[src/rtl/acondicionador_movimiento.sv]
// Motion (PIR) input conditioner: synchroniser, debounce, hold stretch,
// lockout and a saturating qualification counter.
module acondicionador_movimiento #(
    parameter int DEBOUNCE  = 16,
    parameter int HOLD      = 1000,
    parameter int LOCKOUT   = 500,
    parameter int RETRIGGER = 1
) (
    input  logic       clk,
    input  logic       reset,
    input  logic       enable,
    input  logic       pir_in,
    input  logic       clear_count,
    output logic       signD,
    output logic       detect_pulse,
    output logic       busy,
    output logic [7:0] event_count
);

    typedef enum logic [1:0] {
        ST_IDLE,
        ST_DEB,
        ST_ACTIVE,
        ST_LOCK
    } state_t;

    localparam logic [15:0] D_LAST = 16'(DEBOUNCE - 1);
    localparam logic [15:0] H_LOAD = 16'(HOLD - 1);
    localparam logic [15:0] L_LOAD = 16'(LOCKOUT - 1);

    state_t      state, state_n;
    logic        s1, s2;
    logic [15:0] dcnt, dcnt_n;
    logic [15:0] tcnt, tcnt_n;
    logic        sign_n;
    logic        qualify;

    always_comb begin
        state_n = state;
        dcnt_n  = dcnt;
        tcnt_n  = tcnt;
        sign_n  = signD;
        qualify = 1'b0;
        if (!enable) begin
            state_n = ST_IDLE;
            dcnt_n  = '0;
            tcnt_n  = '0;
            sign_n  = 1'b0;
        end else begin
            unique case (state)
                ST_IDLE: begin
                    sign_n = 1'b0;
                    if (s2) begin
                        if (DEBOUNCE == 1) begin
                            qualify = 1'b1;
                        end else begin
                            state_n = ST_DEB;
                            dcnt_n  = 16'd1;
                        end
                    end
                end
                ST_DEB: begin
                    if (!s2) begin
                        state_n = ST_IDLE;
                        dcnt_n  = '0;
                    end else if (dcnt == D_LAST) begin
                        qualify = 1'b1;
                    end else begin
                        dcnt_n = dcnt + 16'd1;
                    end
                end
                ST_ACTIVE: begin
                    if ((RETRIGGER != 0) && s2) begin
                        tcnt_n = H_LOAD;
                    end else if (tcnt == '0) begin
                        sign_n = 1'b0;
                        if (LOCKOUT == 0) begin
                            state_n = ST_IDLE;
                        end else begin
                            state_n = ST_LOCK;
                            tcnt_n  = L_LOAD;
                        end
                    end else begin
                        tcnt_n = tcnt - 16'd1;
                    end
                end
                ST_LOCK: begin
                    if (tcnt == '0) begin
                        state_n = ST_IDLE;
                    end else begin
                        tcnt_n = tcnt - 16'd1;
                    end
                end
                default: state_n = ST_IDLE;
            endcase
        end
        // Entry into ACTIVE loads the hold timer and raises the level
        if (qualify) begin
            state_n = ST_ACTIVE;
            dcnt_n  = '0;
            tcnt_n  = H_LOAD;
            sign_n  = 1'b1;
        end
    end

    always_ff @(posedge clk or posedge reset) begin
        if (reset) begin
            s1           <= 1'b0;
            s2           <= 1'b0;
            state        <= ST_IDLE;
            dcnt         <= '0;
            tcnt         <= '0;
            signD        <= 1'b0;
            detect_pulse <= 1'b0;
            busy         <= 1'b0;
            event_count  <= '0;
        end else begin
            s1           <= pir_in;
            s2           <= s1;
            state        <= state_n;
            dcnt         <= dcnt_n;
            tcnt         <= tcnt_n;
            signD        <= sign_n;
            detect_pulse <= qualify;
            busy         <= (state_n != ST_IDLE);
            if (clear_count) begin
                event_count <= '0;
            end else if (qualify && (event_count != 8'hFF)) begin
                event_count <= event_count + 8'd1;
            end
        end
    end

endmodule

[config.mk]
export PLATFORM = asap7
export DESIGN_NAME = acondicionador_movimiento
export DESIGN_NICKNAME = d
export VERILOG_FILES = /design/src/rtl/acondicionador_movimiento.sv
export SDC_FILE = /design/constraint.sdc
export NUM_CORES = 1
export LEC_CHECK = 0
export BUFFER_PORTS_ARGS = -buffer_cell BUFx2_ASAP7_75t_R
export CAP_MARGIN = 20
export CORE_MARGIN = 1
export CORE_UTILIZATION = 33
export CORNER = TC
export DETAILED_ROUTE_END_ITERATION = 10
export PLACE_DENSITY = 0.55
export SYNTH_ARGS = -nofsm -noshare
export SYNTH_HDL_FRONTEND = slang
export SYNTH_SLANG_ARGS = --single-unit
[constraint.sdc]
# times in ps, capacitances in fF
create_clock -name clk -period 337 [get_ports clk]
set_clock_uncertainty 5 [all_clocks]
set_input_delay 50.55 -clock clk [delete_from_list [all_inputs] [get_ports clk]]
set_output_delay 50.55 -clock clk [all_outputs]
set_load 2 [all_outputs]
## Word-level counts from Yosys, hierarchy flattened

Index checks and enable logic that the tools add are counted.

| storage, ports and cells | value |
|---|---|
| word-level logic and storage cells | 64 |
| register bits | 47 |
| input bits | 5 |
| output and inout bits | 11 |

| operators by class | value |
|---|---|
| mux-type cells | 31 |
| add/subtract/negate cells | 3 |
| eq/ne operators | 13 |
| reductions and logical operators | 8 |

Operators with widths:

| cell | count |
|---|---|
| 16-bit 2-to-1 mux | 10 |
| 16-bit case mux with 2 select lines | 2 |
| 16-bit by 1-bit adder with 16-bit output (second input constant) | 1 |
| 16-bit by 4-bit equality test with 1-bit output (second input constant) | 1 |
| 16-bit logical NOT | 1 |
| 8-bit 2-to-1 mux | 2 |
| 4-bit != test (second input constant) | 4 |
| 16-bit by 1-bit subtractor with 16-bit output (second input constant) | 1 |
| 2-bit 2-to-1 mux | 7 |
| 4-bit by 1-bit != test with 1-bit output (second input constant) | 3 |
| 8-bit by 1-bit adder with 8-bit output (second input constant) | 1 |
| 1-bit 2-to-1 mux | 8 |
| 8-bit != test (second input constant) | 1 |
| 2-bit case mux with 4 select lines | 1 |
| 3-bit AND reduction | 2 |
| 5-bit != test (second input constant) | 1 |
| 2-bit equality test (second input constant) | 2 |
| 2-bit nonzero test | 2 |
| 2-bit by 1-bit equality test with 1-bit output (second input constant) | 1 |
| 2-bit logical NOT | 1 |
| 1-bit case mux with 2 select lines | 1 |
| 2-bit AND reduction | 1 |
| 1-bit logical AND | 1 |

## Depth between registers and ports, before layout

Gate-level depths: netlist of run 1.

| depth | value |
|---|---|
| depth after elaboration | 8 |
| depth in mapped cells | 9 |
| depth with buffers taken out | 5 |

## Least setup slack after synthesis of run 1

OpenSTA, ideal clock, no wires.

| path | value |
|---|---|
| path type | reg-to-reg |
| start point | register dcnt[0] |
| end point | register dcnt[3] |
| path slack | -5.4 ps |
| period minus slack after synthesis | 342.4 ps |
| arrival | 328.8 ps |
| cell stages (with the launch flop) | 7 |
| cell sequence | DFFASRHQNx1 > OR4x2 > OR5x1 > OR3x2 > AO21x2 > BUFx6f > OA211x2 |

| between the ends | value |
|---|---|
| cells in the longest elaborated chain, start to end | 7 |
| elaborated cells between the ends (all ways) | 15 |
| classes of those cells | 1 x add/sub; 4 x eq/ne; 9 x mux; 1 x reduce/logical |

RTL lines:

| what | RTL line | source |
|---|---|---|
| start, declared | 33 | `logic [15:0] dcnt, dcnt_n;` |
| start signal, assigned | 121 | `dcnt <= dcnt_n;` |
| branches (longest 7 deep; another with 16-bit by 1-bit adder with 16-bit output) | n/a |  |

Parallel ways; which one is timed is not known. The select of a mux whose other input is x is not followed.
A chain may end at the register's enable or synchronous reset.

## Worst setup path in the final report of run 1

| path | value |
|---|---|
| start point | register dcnt[2] |
| end point | register tcnt[1] |

| between the ends | value |
|---|---|
| cells in the longest elaborated chain, start to end | 7 |
| elaborated cells between the ends (all ways) | 9 |
| classes of those cells | 3 x eq/ne; 5 x mux; 1 x reduce/logical |

RTL lines:

| what | RTL line | source |
|---|---|---|
| 16-bit by 4-bit equality test with 1-bit output (*) | 66 | `end else if (dcnt == D_LAST) begin` |
| 1-bit 2-to-1 mux (*) | 66 |  |
| 1-bit 2-to-1 mux (*) | 63 | `if (!s2) begin` |
| 1-bit 2-to-1 mux (*) | 50 | `unique case (state)` |
| 1-bit 2-to-1 mux (*) | 44 | `if (!enable) begin` |
| 4-bit by 1-bit != test with 1-bit output (no line) or 4-bit != test (tied branches) | n/a |  |
| 2-bit AND reduction (no line) | n/a |  |
| end signal, assigned | 122 | `tcnt <= tcnt_n;` |
| end, declared | 34 | `logic [15:0] tcnt, tcnt_n;` |

Mark *: on every way between the ends. The rest lies on a longest branch, timed or not.

==> impl_summary.md, run 1 <==
Critical path
STA classifies the critical path startpoint as a flip-flop. In this design, the stage delay of the slowest critical-path cell is ~71 ps. For this design, the slowest cell found on the critical path is DFFASRHQNx1_ASAP7_75t_R.

Walking the worst path, the cells encountered are OR4x2 > OR5x1 > OA31x2 > NAND2x1 > BUFx3 > AOI22x1. Together, buffers and inverters on the worst path number 1. In this run the worst path has a maximum fanout of 16.

The endpoint type of the worst setup path is a flip-flop. The required time at the worst-slack endpoint is about 380 ps. The setup path with the least slack is of type flip-flop to flip-flop. The data arrival at the endpoint of the critical path is around 370 ps. The worst setup slack for register-to-register paths is about 13 ps. The cell family contributing the most delay on the critical path is simple AND/OR/NAND/NOR gates.

Route
The detailed-routing iteration count for the pre-antenna-repair pass is 5. The number of DRC violations after detailed routing is 0. The post-route antenna net violation count is 0. After detailed routing, the number of vias per cell comes to about 6.6. The first routing iteration left ~140 violations.

Across all layers, the routed design uses slightly below 3000 vias. Dividing the detail-routed wire length by the instance count gives around 1.7 um. The aggregate routed wire length is between 700 and 800 um.

Global routing
The first global-routing pass estimated about 1.3 mm of wire. The number of global-route vias before repair is between 2000 and 3000. For this run, global-route usage on M4 was measured as roughly 1.6%. Global routing used 14.2% of the available M2 tracks.

Entering global routing, the biggest net connects 48 pins. Summed over all layers, the global routing overflow is 0. The overall routing resource usage is around 5.7%. The busiest layer in global routing is M2. The global-route track usage on M3 is approximately 11%.

Yosys
Of all cell types, the one taking the most synthesized area is DFFASRHQNx1_ASAP7_75t_R. The netlist uses 35 different library cells. Averaged over all synthesized cells, the footprint is about 0.14 um2.

The top flip-flop cell by instance count after synthesis is DFFASRHQNx1_ASAP7_75t_R. Counting flops and latches in the post-synthesis netlist gives 47. For this run, the number of Yosys warnings is 1. The sequential element share of the synthesized area is 44.5%. Synthesis produced a netlist whose cell count is around 280.

After synthesis the cells add up to approximately 40 um2. For this run, asynchronously set or reset flops after synthesis account for 100%. After synthesis, the cell types taking the most area are DFFASRHQNx1_ASAP7_75t_R (45%), AND3x1_ASAP7_75t_R (5.2%), INVx1_ASAP7_75t_R (3.6%). The share of Yosys cell area claimed by the top area cell type is 44.5%.

Die
The number of placed I/O pins is 16. The die covers around 170 um2. The floorplan has 40 rows. In this run the standard cell core region covers about 120 um2. The height of the die is roughly 13 um. The effective utilization at floorplan is about a third.

The die span in x is 13.0 um.

STA
For the pin with the worst max-slew slack, the measured transition is roughly 220 ps. The number of endpoints failing setup at the final stage is 0. The hold violation total from the final report came to 0. The total negative setup slack is 0 ps. After layout, the worst setup slack is about 13 ps. The clock period could shrink to about 320 ps.

The relative slew slack is 32.8%. Setup repair after global routing left no endpoint under its margin. The share of the clock period used by the worst path after layout is between 90% and 100%.

Static timing analysis puts the maximum clock frequency at ~3.1 GHz. The number of pins with negative max-slew slack in the final report is 0.

Finish
The area added between synthesis and finish is 18.8%. The area of combinational cells with multiple inputs is between 15 and 20 um2. Fill cells in the final layout number about 620. The number of diodes is 0. Across the whole layout, storage elements account for roughly 18 um2.

In the final design database the tool counted 367 nets. The layout cell share with drive strength beyond 1 is 27.0%. The count of cells in the finished layout, fillers not included, comes to roughly 440. After routing the design area is roughly 48 um2.

Clock network
The tree built by TritonCTS fans out to 47 sinks. The source-to-sink clock delay at the later pin of the worst-skew pair is about 58 ps. The TritonCTS clock tree is built. In this run, CTS created clock tree buffers numbering 5. The register clock-pin slew on the reported worst setup and hold paths is 26 ps. The deepest level of the CTS H-tree is 2. The tree is rooted in a BUFx4_ASAP7_75t_R. The hold buffer count at cts is 2. No sink is reached through more buffers than the 2 on the longest clock path. The number of cells upsized or downsized after cts is 0. The post-CTS setup buffer count is 0.

Job
Max-cap violations in this run came to 0.

Power
Summed over all cells, the static leakage comes to 34.0 nW. The worst-case IR drop observed on VDD is between 2 and 3 mV. For this design the ratio of total power to cell area is 6230 nW/um2.

Placed design
Once placement finished, the instance area stood at between 40 and 50 um2. The pre-CTS setup slack is roughly 23 ps. At the end of routability-driven placement, the weighted congestion stood at between 0.5 and 0.6. During placement, the flow inserted port buffers numbering 15.

The half-perimeter wire length of the detailed placement result is between 500 and 600 um. The cell count after placement is 432.

Min path
The class of the tightest hold or removal check is primary input to flip-flop.

Run status
The run finished with clean final reports.
cell usage after synthesis, drive strengths merged (5+ instances only):
cell       count
INV           33
NOR2          15
AO32          10
OA21          11
BUF           15
DFFASRHQN     47
AO21          12
OR3           14
AND4          10
AND3          24
AND2          12
OR4            7
OAI21         12
NAND2         13
AOI22          5
AOI21          7
OR2            5
OA211         11
layout by cell type (no fill, tap or decap):
cell type                 n
OR4x1_ASAP7_75t_R         6
AOI21x1_ASAP7_75t_R       7
TIEHIx1_ASAP7_75t_R      47
AND2x2_ASAP7_75t_R       12
OR5x1_ASAP7_75t_R         2
OA21x2_ASAP7_75t_R       11
OAI21x1_ASAP7_75t_R      12
AOI211x1_ASAP7_75t_R      1
INVx1_ASAP7_75t_R        32
OR3x1_ASAP7_75t_R        13
AO21x2_ASAP7_75t_R        1
BUFx4_ASAP7_75t_R         5
OR2x2_ASAP7_75t_R         5
OR4x2_ASAP7_75t_R         1
AO21x1_ASAP7_75t_R       11
DFFASRHQNx1_ASAP7_75t_R  47
XNOR2x2_ASAP7_75t_R       3
OR3x2_ASAP7_75t_R         1
INVx2_ASAP7_75t_R         1
NOR3x1_ASAP7_75t_R        2
NAND3x1_ASAP7_75t_R       1
OR5x2_ASAP7_75t_R         1
NAND2x1_ASAP7_75t_R      13
XOR2x2_ASAP7_75t_R        2
OAI22x1_ASAP7_75t_R       1
OA31x2_ASAP7_75t_R        1
AND5x1_ASAP7_75t_R        4
AO32x1_ASAP7_75t_R       10
BUFx2_ASAP7_75t_R        18
AO221x1_ASAP7_75t_R       2
OA211x2_ASAP7_75t_R      11
AND3x1_ASAP7_75t_R       24
BUFx3_ASAP7_75t_R        22
NOR2x1_ASAP7_75t_R       15
BUFx10_ASAP7_75t_R        3
AND4x1_ASAP7_75t_R       10
AOI22x1_ASAP7_75t_R       5
final timing paths:
kind | from | endpoint | cells after the start
max | dcnt[2] | tcnt[1] | 6
min | clear_count | event_count[7] | 3
max reg2reg | dcnt[2] | tcnt[1] | 6
min reg2reg | s1 | s2 | 1
max in group asynchronous | reset | tcnt[2] | 2
min in group asynchronous | reset | dcnt[6] | 2
where the power goes:
part / leakage (nW) / switching [mW] / total, mW / internal [mW]
logic: 25.5 / 0.0379 / 0.0635 / 0.0256
clock network: 1.52 / 0.0524 / 0.116 / 0.0641
registers: 7.02 / 0.00700 / 0.116 / 0.109
total: 34.0 / 0.0973 / 0.296 / 0.199
per-stage QoR:
| stage | hold slack [ps] | power, mW | util (%) |
|---|---|---|---|
| 2_1_floorplan | 35.2 | 0.170 | - |
| 3_3_place_gp | 44.0 | 0.182 | 39.1 |
| 3_5_place_dp | 43.7 | 0.182 | 39.1 |
| 4_1_cts | 2.23 | 0.298 | 40.1 |
| 5_1_grt | 9.58 | 0.307 | 40.2 |
| 6_report | 12.0 | 0.296 | 40.2 |
logic make-up (layout without fill, tap and decap cells):
family                 count (synthesis)  in the layout  share of synthesized area (%)
flip-flops                            47             47                           44.5
AND/OR/NAND/NOR                      110            110                           25.8
other                                  1             47                          0.109
XOR/XNOR                               5              5                           2.00
buffers and inverters                 48             81                           6.55
AO/OA/AOI/OAI                         73             73                           21.0
registers in the layout, summed over array words and instances (netlist names):
name / flops
s1: 1
s2: 1
state: 2
tcnt: 16
detect_pulse: 1
busy: 1
event_count: 8
dcnt: 16
signD: 1
routing by layer:
metal  wire length (um)  vias up
M6                    0        0
M2                  321     1661
M3                  381      136
M1                    -     1123
M5                    9        0
M7                    0        -
M4                   50       17
worst register-to-register path: stages (launching register included):
cell                     delay [ps]
DFFASRHQNx1_ASAP7_75t_R          71
OR4x2_ASAP7_75t_R                48
OR5x1_ASAP7_75t_R                50
OA31x2_ASAP7_75t_R               50
NAND2x1_ASAP7_75t_R              47
BUFx3_ASAP7_75t_R                36
AOI22x1_ASAP7_75t_R              12
layout make-up:
cell class                 instances  area share (%)
clock buffer                       8            2.36
tie                               47            4.32
timing repair buffer              40            6.80
multi-input combinational        188            41.1
sequential                        47            37.5
tap                               80            4.90
inverter                          33            3.06
Power figures use the tool's default switching activity.
==> run 2: changes to the inputs <==
PLACE_DENSITY = 0.54   (was 0.55)
SLEW_MARGIN = 40   (was default)
clock period = 340 ps   (was 337 ps; I/O delays follow)
==> run 2 against run 1 <==
  * Combinational power rose by 3%
  * Global-route usage hardly changed
  * Sequential share of layout area up 0.080 points
  * First-iteration DRC count decreased by 33%
  * Register-to-register slack better by 7 ps
  * Fmax rose by 1.3%
  * Power down 5.3%
  * Count of clock-buffer cells in the layout stayed put
  * Flip-flop and latch count unchanged
  * Final area shrank 0.21%
  * Largest cell class unchanged
==> impl_summary.md, run 2 (same netlist as run 1, synthesis figures left out) <==
Min path
The class of the tightest hold or removal check is primary input to flip-flop (unchanged). The startpoint of the worst hold path is pir_in (was clear_count). The number of instances on the worst hold path is 2 (was 3). The end point of the most critical hold path is s1 (was event_count[7]).

Finish
The number of diodes is 0 (unchanged). The layout cell share with drive strength beyond 1 is 27.0% (unchanged). Largest regs: dcnt (16), tcnt (16), event_count (8) (unchanged). Commonest cells after routing, fill and taps aside: DFFASRHQNx1_ASAP7_75t_R (47), TIEHIx1_ASAP7_75t_R (47), INVx1_ASAP7_75t_R (32), AND3x1_ASAP7_75t_R (24), BUFx3_ASAP7_75t_R (22) (unchanged). The number of nets in the finished design is 367 (unchanged). The area added between synthesis and finish is 18.6% (was 18.8%).

Power
The ratio of total power to cell area is 5910 nW/um2 (was 6230 nW/um2). The net switching component of the power is 96.6 uW (was 97.3 uW). The sequential power share was 40.8% (was 39.2%). The switching part of the total is 34.5% (was 32.8%).

The cell-internal power is 184 uW (was 199 uW). The peak supply drop was 2.16 mV (was 2.93 mV). The combinational fraction of design power was 23.2% (was 21.4%). The clock network fraction of total power came to 36.0% (was 39.3%). The cell leakage power is 33.7 nW (was 34.0 nW).

Clock network
The maximum clock insertion buffer count came to 2 (unchanged). The source-to-sink clock delay at the later pin of the worst-skew pair is 58 ps (about the same). The clock tree root driver cell is BUFx4_ASAP7_75t_R (unchanged). The clock buffer count from CTS is 5 (unchanged).

The register clock-pin slew on the reported worst setup and hold paths is 26 ps (about the same). The number of cells upsized or downsized after cts is 0 (unchanged). The deepest level of the CTS H-tree is 2 (unchanged).

The TritonCTS clock tree is built (unchanged). The TritonCTS sink count is 47 (unchanged).

Critical path
The critical path class is flip-flop to flip-flop (unchanged). The data arrival at the endpoint of the critical path came to 358 ps (was 370 ps). The maximum fanout along the worst path is 9 (was 16). The worst setup slack for register-to-register paths is 20 ps (was 13 ps). The startpoint of the worst-slack reg-to-reg timing path is dcnt[2] (unchanged). The required time at the worst-slack endpoint is 377 ps (was 383 ps).

The worst reg2reg path depth is 5 (was 6). The endpoint type of the worst setup path is a flip-flop (unchanged). The end of the worst register-to-register path is tcnt[2] (was tcnt[1]). The type of element launching the critical path is a flip-flop (unchanged).

Die
The height of the die is 13.0 um (unchanged). The number of core rows is 40 (unchanged). The die area came to 169 um2 (unchanged). The effective utilization at floorplan is 33.8% (unchanged). The placeable core region is 118 um2 (unchanged).

The number of placed I/O pins was 16 (unchanged). The die span in x was 13.0 um (unchanged).

Route
The detailed-routing iteration count for the pre-antenna-repair pass is 2 (was 5). The aggregate routed wire length is 775 um (was 763 um). The total number of vias is 2958 (was 2937).

The wire length per cell after detailed routing is 1.75 um (was 1.72 um). The post-route antenna net violation count is 0 (unchanged). The number of design-rule violations left by the first detailed-router iteration was 93 (was 138). The number of DRC violations after detailed routing is 0 (unchanged). The per-cell via count in the routed design is 6.68 (was 6.63).

Global routing
The largest net degree at the start of global routing is 48 (unchanged). The overflow left after global routing is 0 (unchanged). The first-pass GRT wire length is 1.28 mm (was 1.27 mm). The number of global-route vias before repair was 2693 (was 2628). The overall routing resource usage came to 5.75% (was 5.70%).

STA
The measured slew at the worst slew-check pin came to 141 ps (was 215 ps). The peak clock frequency supported by timing is 3.12 GHz (was 3.08 GHz). The share of the clock period used by the worst path after layout is 94.2% (was 96.2%). Unrepaired setup endpoints after global routing: no (unchanged). The final critical path time including I/O delays and setup is 320 ps (was 324 ps). The number of endpoints failing setup at the final stage is 0 (unchanged). The number of pins with negative max-slew slack in the final report is 0 (unchanged). The total negative setup slack was 0 ps (unchanged). The worst hold slack is 4.16 ps (was 12.0 ps).

The hold violation total from the final report came to 0 (unchanged). The relative slew slack is 55.8% (was 32.8%).

Placed design
The last weighted congestion value of the routability-driven placer came to 0.553 (was 0.562). The half-perimeter wire length of the detailed placement result was 555 um (was 538 um). The number of input and output port buffers inserted is 15 (unchanged).

Run status
Outcome: complete, no violations (unchanged).

Job
The count of max-cap constraint violations is 0 (unchanged).
## run 2: changes by cell type in the layout (fill, tap and decap cells not counted)
cell	change
BUFx10_ASAP7_75t_R	-3
BUFx6f_ASAP7_75t_R	+1
INVx3_ASAP7_75t_R	+1
INVx2_ASAP7_75t_R	-1
BUFx8_ASAP7_75t_R	+2
## run 2: worst max-delay path by stage
stage / end / slack [ps] / start / cells past startpoint
finish: tcnt[2] / 20 / dcnt[2] / 5
global route: tcnt[2] / 11 / dcnt[2] / 5
CTS: tcnt[2] / 19 / dcnt[2] / 5
detailed placement: tcnt[2] / 20 / dcnt[2] / 5
global placement: tcnt[2] / 23 / dcnt[2] / 5
floorplan: dcnt[3] / 7 / dcnt[0] / 6
## run 2: metrics by stage
step	instances	power, mW	instance area [um2]	utilization (%)	setup WS [ps]
3_3_place_gp	433	0.182	46.4	39.2	23.3
5_1_grt	443	0.290	47.5	40.1	10.7
4_1_cts	443	0.282	47.5	40.1	19.2
3_5_place_dp	433	0.182	46.4	39.2	20.1
2_1_floorplan	330	0.169	42.0	-	7.06
6_report	443	0.280	47.5	40.1	19.7
## run 2: routing by layer
metal,routed length (um),global-route usage (%),vias to the layer above
M1,-,-,1123
M2,317,13.2,1706
M3,400,12.1,110
M4,40,1.32,19
M5,17,1.29,0
M6,0,0,0
M7,0,0,-
## run 2: cell type report
cell class | count | area (um2)
repair buffers | 40 | 3.31
well taps | 80 | 2.33
fillers | 637 | 70.9
clock buffers | 8 | 0.933
inverters | 33 | 1.47
multi-input cells | 188 | 19.6
tie cells | 47 | 2.06
flip-flops and latches | 47 | 17.8
## run 2: worst max-delay path: stages (launching register included)
cell and delay [ps]:
DFFASRHQNx1_ASAP7_75t_R 70, OR4x2_ASAP7_75t_R 47, OR5x1_ASAP7_75t_R 50, OA31x2_ASAP7_75t_R 41, NAND2x1_ASAP7_75t_R 53, AO32x1_ASAP7_75t_R 37
## run 2: timing repair
item / 4_1_cts / 5_1_grt
setup buffers: 0 / 0
hold buffers: 2 / 0
endpoints found under the setup margin: 0 / 0
hold endpoints to repair: 3 / 0
## run 2: power groups by stage
stage / Sequential, mW / Clock [mW] / Combinational [mW]
after CTS: 0.114 / 0.103 / 0.0649
after detailed placement: 0.118 / 0 / 0.0644
after global routing: 0.115 / 0.106 / 0.0689
final: 0.114 / 0.101 / 0.0651
after global placement: 0.118 / 0 / 0.0639
after floorplan: 0.119 / 0 / 0.0497
==> run 3: changes to the inputs <==
RECOVER_POWER = 100   (was default)
==> run 3 against run 2 <==
  * The flow now finishes with violations (slew limit)
  * First-iteration DRC count increased by 6.5%
  * Final area is 0.40% lower
  * Critical endpoint unchanged
  * Routed wire length down 0.77%
  * Cell count unchanged
  * Combinational power decreased by 1%
  * Register-to-register slack about the same
  * Global-route usage is the same
  * Worst hold slack got worse by 0.18 ps
  * Power decreased by 0.35%
  * Clock power about the same
  * Critical path depth stayed put
  * Count of clock-buffer cells in the layout did not move
==> impl_summary.md, run 3 (same netlist as run 1, synthesis figures left out) <==
Run status
Outcome: finished with violations (was complete, no violations). The final reports fail on slew limit.

Clock network
The hold buffer count at cts is 2 (unchanged). The source-to-sink clock delay at the later pin of the worst-skew pair came to 57 ps (was 58 ps). The clock tree root driver cell is BUFx4_ASAP7_75t_R (unchanged).

The number of cells upsized or downsized after cts came to 0 (unchanged). The TritonCTS clock tree is built (unchanged). The post-CTS setup buffer count was 0 (unchanged). The clock buffer count from CTS came to 5 (unchanged). The TritonCTS sink count is 47 (unchanged). The register clock-pin slew on the reported worst setup and hold paths is 26 ps (about the same). The maximum clock insertion buffer count is 2 (unchanged). The deepest level of the CTS H-tree came to 2 (unchanged).

Die
The die area is 169 um2 (unchanged). The effective utilization at floorplan is 33.8% (unchanged). The die span in x was 13.0 um (unchanged). The placeable core region was 118 um2 (unchanged). The number of placed I/O pins is 16 (unchanged). The height of the die was 13.0 um (unchanged). The number of core rows is 40 (unchanged).

Global routing
The largest net degree at the start of global routing is 48 (unchanged). The overflow left after global routing is 0 (unchanged). The first-pass GRT wire length is 1.28 mm (unchanged). The number of global-route vias before repair is 2693 (unchanged). The overall routing resource usage came to 5.75% (unchanged).

Power
The cell-internal power is 183 uW (was 184 uW). The total power consumption of the routed design is 279 uW (was 280 uW). The ratio of total power to cell area is 5910 nW/um2 (about the same).

The net switching component of the power was 95.9 uW (was 96.6 uW). The peak supply drop was 2.16 mV (about the same). The combinational fraction of design power is 23.0% (was 23.2%). The switching part of the total came to 34.3% (was 34.5%). The clock network fraction of total power came to 36.0% (about the same). The sequential power share came to 41.0% (was 40.8%). The cell leakage power is 33.0 nW (was 33.7 nW).

Min path
The class of the tightest hold or removal check is primary input to flip-flop (unchanged). The number of instances on the worst hold path was 2 (unchanged). The startpoint of the worst hold path is pir_in (unchanged).

Finish
The number of diodes is 0 (unchanged). Largest regs: dcnt (16), tcnt (16), event_count (8) (unchanged). Commonest cells after routing, fill and taps aside: DFFASRHQNx1_ASAP7_75t_R (47), TIEHIx1_ASAP7_75t_R (47), INVx1_ASAP7_75t_R (33), BUFx2_ASAP7_75t_R (29), AND3x1_ASAP7_75t_R (24) (was DFFASRHQNx1_ASAP7_75t_R (47), TIEHIx1_ASAP7_75t_R (47), INVx1_ASAP7_75t_R (32), AND3x1_ASAP7_75t_R (24), BUFx3_ASAP7_75t_R (22)). The number of nets in the finished design came to 367 (unchanged).

The area added between synthesis and finish was 18.1% (was 18.6%). The cell area after layout is 47.3 um2 (was 47.5 um2). The layout cell share with drive strength beyond 1 is 26.7% (was 27.0%). The post-layout instance count excluding filler cells is 443 (unchanged). The filler cell count in the final layout was 642 (was 637). The share of the core filled with cells in the final layout is 39.9% (was 40.1%).

STA
The total negative setup slack is 0 ps (unchanged). The hold violation total from the final report is 0 (unchanged). The share of the clock period used by the worst path after layout is 94.2% (about the same). Unrepaired setup endpoints after global routing: no (unchanged). The peak clock frequency supported by timing was 3.12 GHz (about the same).

The worst hold slack is 3.98 ps (was 4.16 ps). The final critical path time including I/O delays and setup was 320 ps (about the same). The number of endpoints failing setup at the final stage came to 0 (unchanged). The minimum setup slack in the final design came to 19.9 ps (was 19.7 ps). The relative slew slack was -22.8% (was 55.8%). The number of pins with negative max-slew slack in the final report is 48 (was 0).

The measured slew at the worst slew-check pin is 393 ps (was 141 ps).

Critical path
The endpoint type of the worst setup path is a flip-flop (unchanged). The launching element of the worst setup path was dcnt[2] (unchanged). The required time at the worst-slack endpoint is 376 ps (was 377 ps). The data arrival at the endpoint of the critical path is 356 ps (was 358 ps). The type of element launching the critical path is a flip-flop (unchanged). The critical path class is flip-flop to flip-flop (unchanged). The worst reg2reg path depth is 5 (unchanged).

The startpoint of the worst-slack reg-to-reg timing path was dcnt[2] (unchanged). The maximum fanout along the worst path is 9 (unchanged).

Placed design
The half-perimeter wire length of the detailed placement result is 555 um (unchanged). The last weighted congestion value of the routability-driven placer was 0.553 (unchanged). The pre-CTS setup slack came to 20.1 ps (unchanged).

The cell count after placement is 433 (unchanged). The placed standard-cell area was 46.4 um2 (unchanged). The number of input and output port buffers inserted is 15 (unchanged).

Route
The number of design-rule violations left by the first detailed-router iteration came to 99 (was 93). The wire length per cell after detailed routing was 1.74 um (was 1.75 um). The per-cell via count in the routed design came to 6.66 (was 6.68). The aggregate routed wire length came to 769 um (was 775 um). The detailed-routed wire length on M3 came to 394 um (was 400 um). The number of DRC violations after detailed routing was 0 (unchanged). The detailed-routing iteration count for the pre-antenna-repair pass is 3 (was 2). The highest routing layer actually used is M5 (unchanged). The detailed-routing wirelength on M2 is 320 um (was 317 um). The post-route antenna net violation count came to 0 (unchanged). The total number of vias is 2950 (was 2958). The M4 layer wire length in the routed design is 36 um (was 40 um).

Job
The count of max-cap constraint violations is 0 (unchanged).
==> run 3: changes by cell type in the layout (fill, tap and decap cells not counted) <==
cell	change
INVx1_ASAP7_75t_R	+1
INVx3_ASAP7_75t_R	-1
BUFx2_ASAP7_75t_R	+11
BUFx3_ASAP7_75t_R	-11
==> run 3: per-layer routing <==
layer | global-route usage (%) | vias up
M1 | - | 1123
M2 | 13.2 | 1701
M3 | 12.1 | 106
M4 | 1.32 | 20
M5 | 1.29 | 0
M6 | 0 | 0
M7 | 0 | -
==> run 3: final cells by class <==
| type | instances | area [um2] | share of cell area [%] |
|---|---|---|---|
| clock buffers | 8 | 0.933 | 1.97 |
| flip-flops and latches | 47 | 17.8 | 37.7 |
| well taps | 80 | 2.33 | 4.93 |
| inverters | 33 | 1.44 | 3.05 |
| multi-input cells | 188 | 19.6 | 41.4 |
| repair buffers | 40 | 3.15 | 6.66 |
| tie cells | 47 | 2.06 | 4.35 |
==> run 3: power groups by stage <==
stage | registers (mW) | logic [mW] | clock network, mW
after floorplan | 0.119 | 0.0497 | 0
after global routing | 0.115 | 0.0685 | 0.106
after CTS | 0.114 | 0.0649 | 0.103
after detailed placement | 0.118 | 0.0644 | 0
after global placement | 0.118 | 0.0639 | 0
final | 0.114 | 0.0644 | 0.101
==> run 3: critical path, stage by stage (launching register included) <==
cell	delay [ps]
DFFASRHQNx1_ASAP7_75t_R	70
OR4x2_ASAP7_75t_R	47
OR5x1_ASAP7_75t_R	50
OA31x2_ASAP7_75t_R	41
NAND2x1_ASAP7_75t_R	52
AO32x1_ASAP7_75t_R	37
==> run 3: path summary, 6_finish.rpt <==
path                           end  slack, ps
max in group asynchronous  tcnt[5]        184
max reg2reg                tcnt[2]         20
max                        tcnt[2]         20
min reg2reg                     s2         43
min                             s1          4
min in group asynchronous  dcnt[4]         92
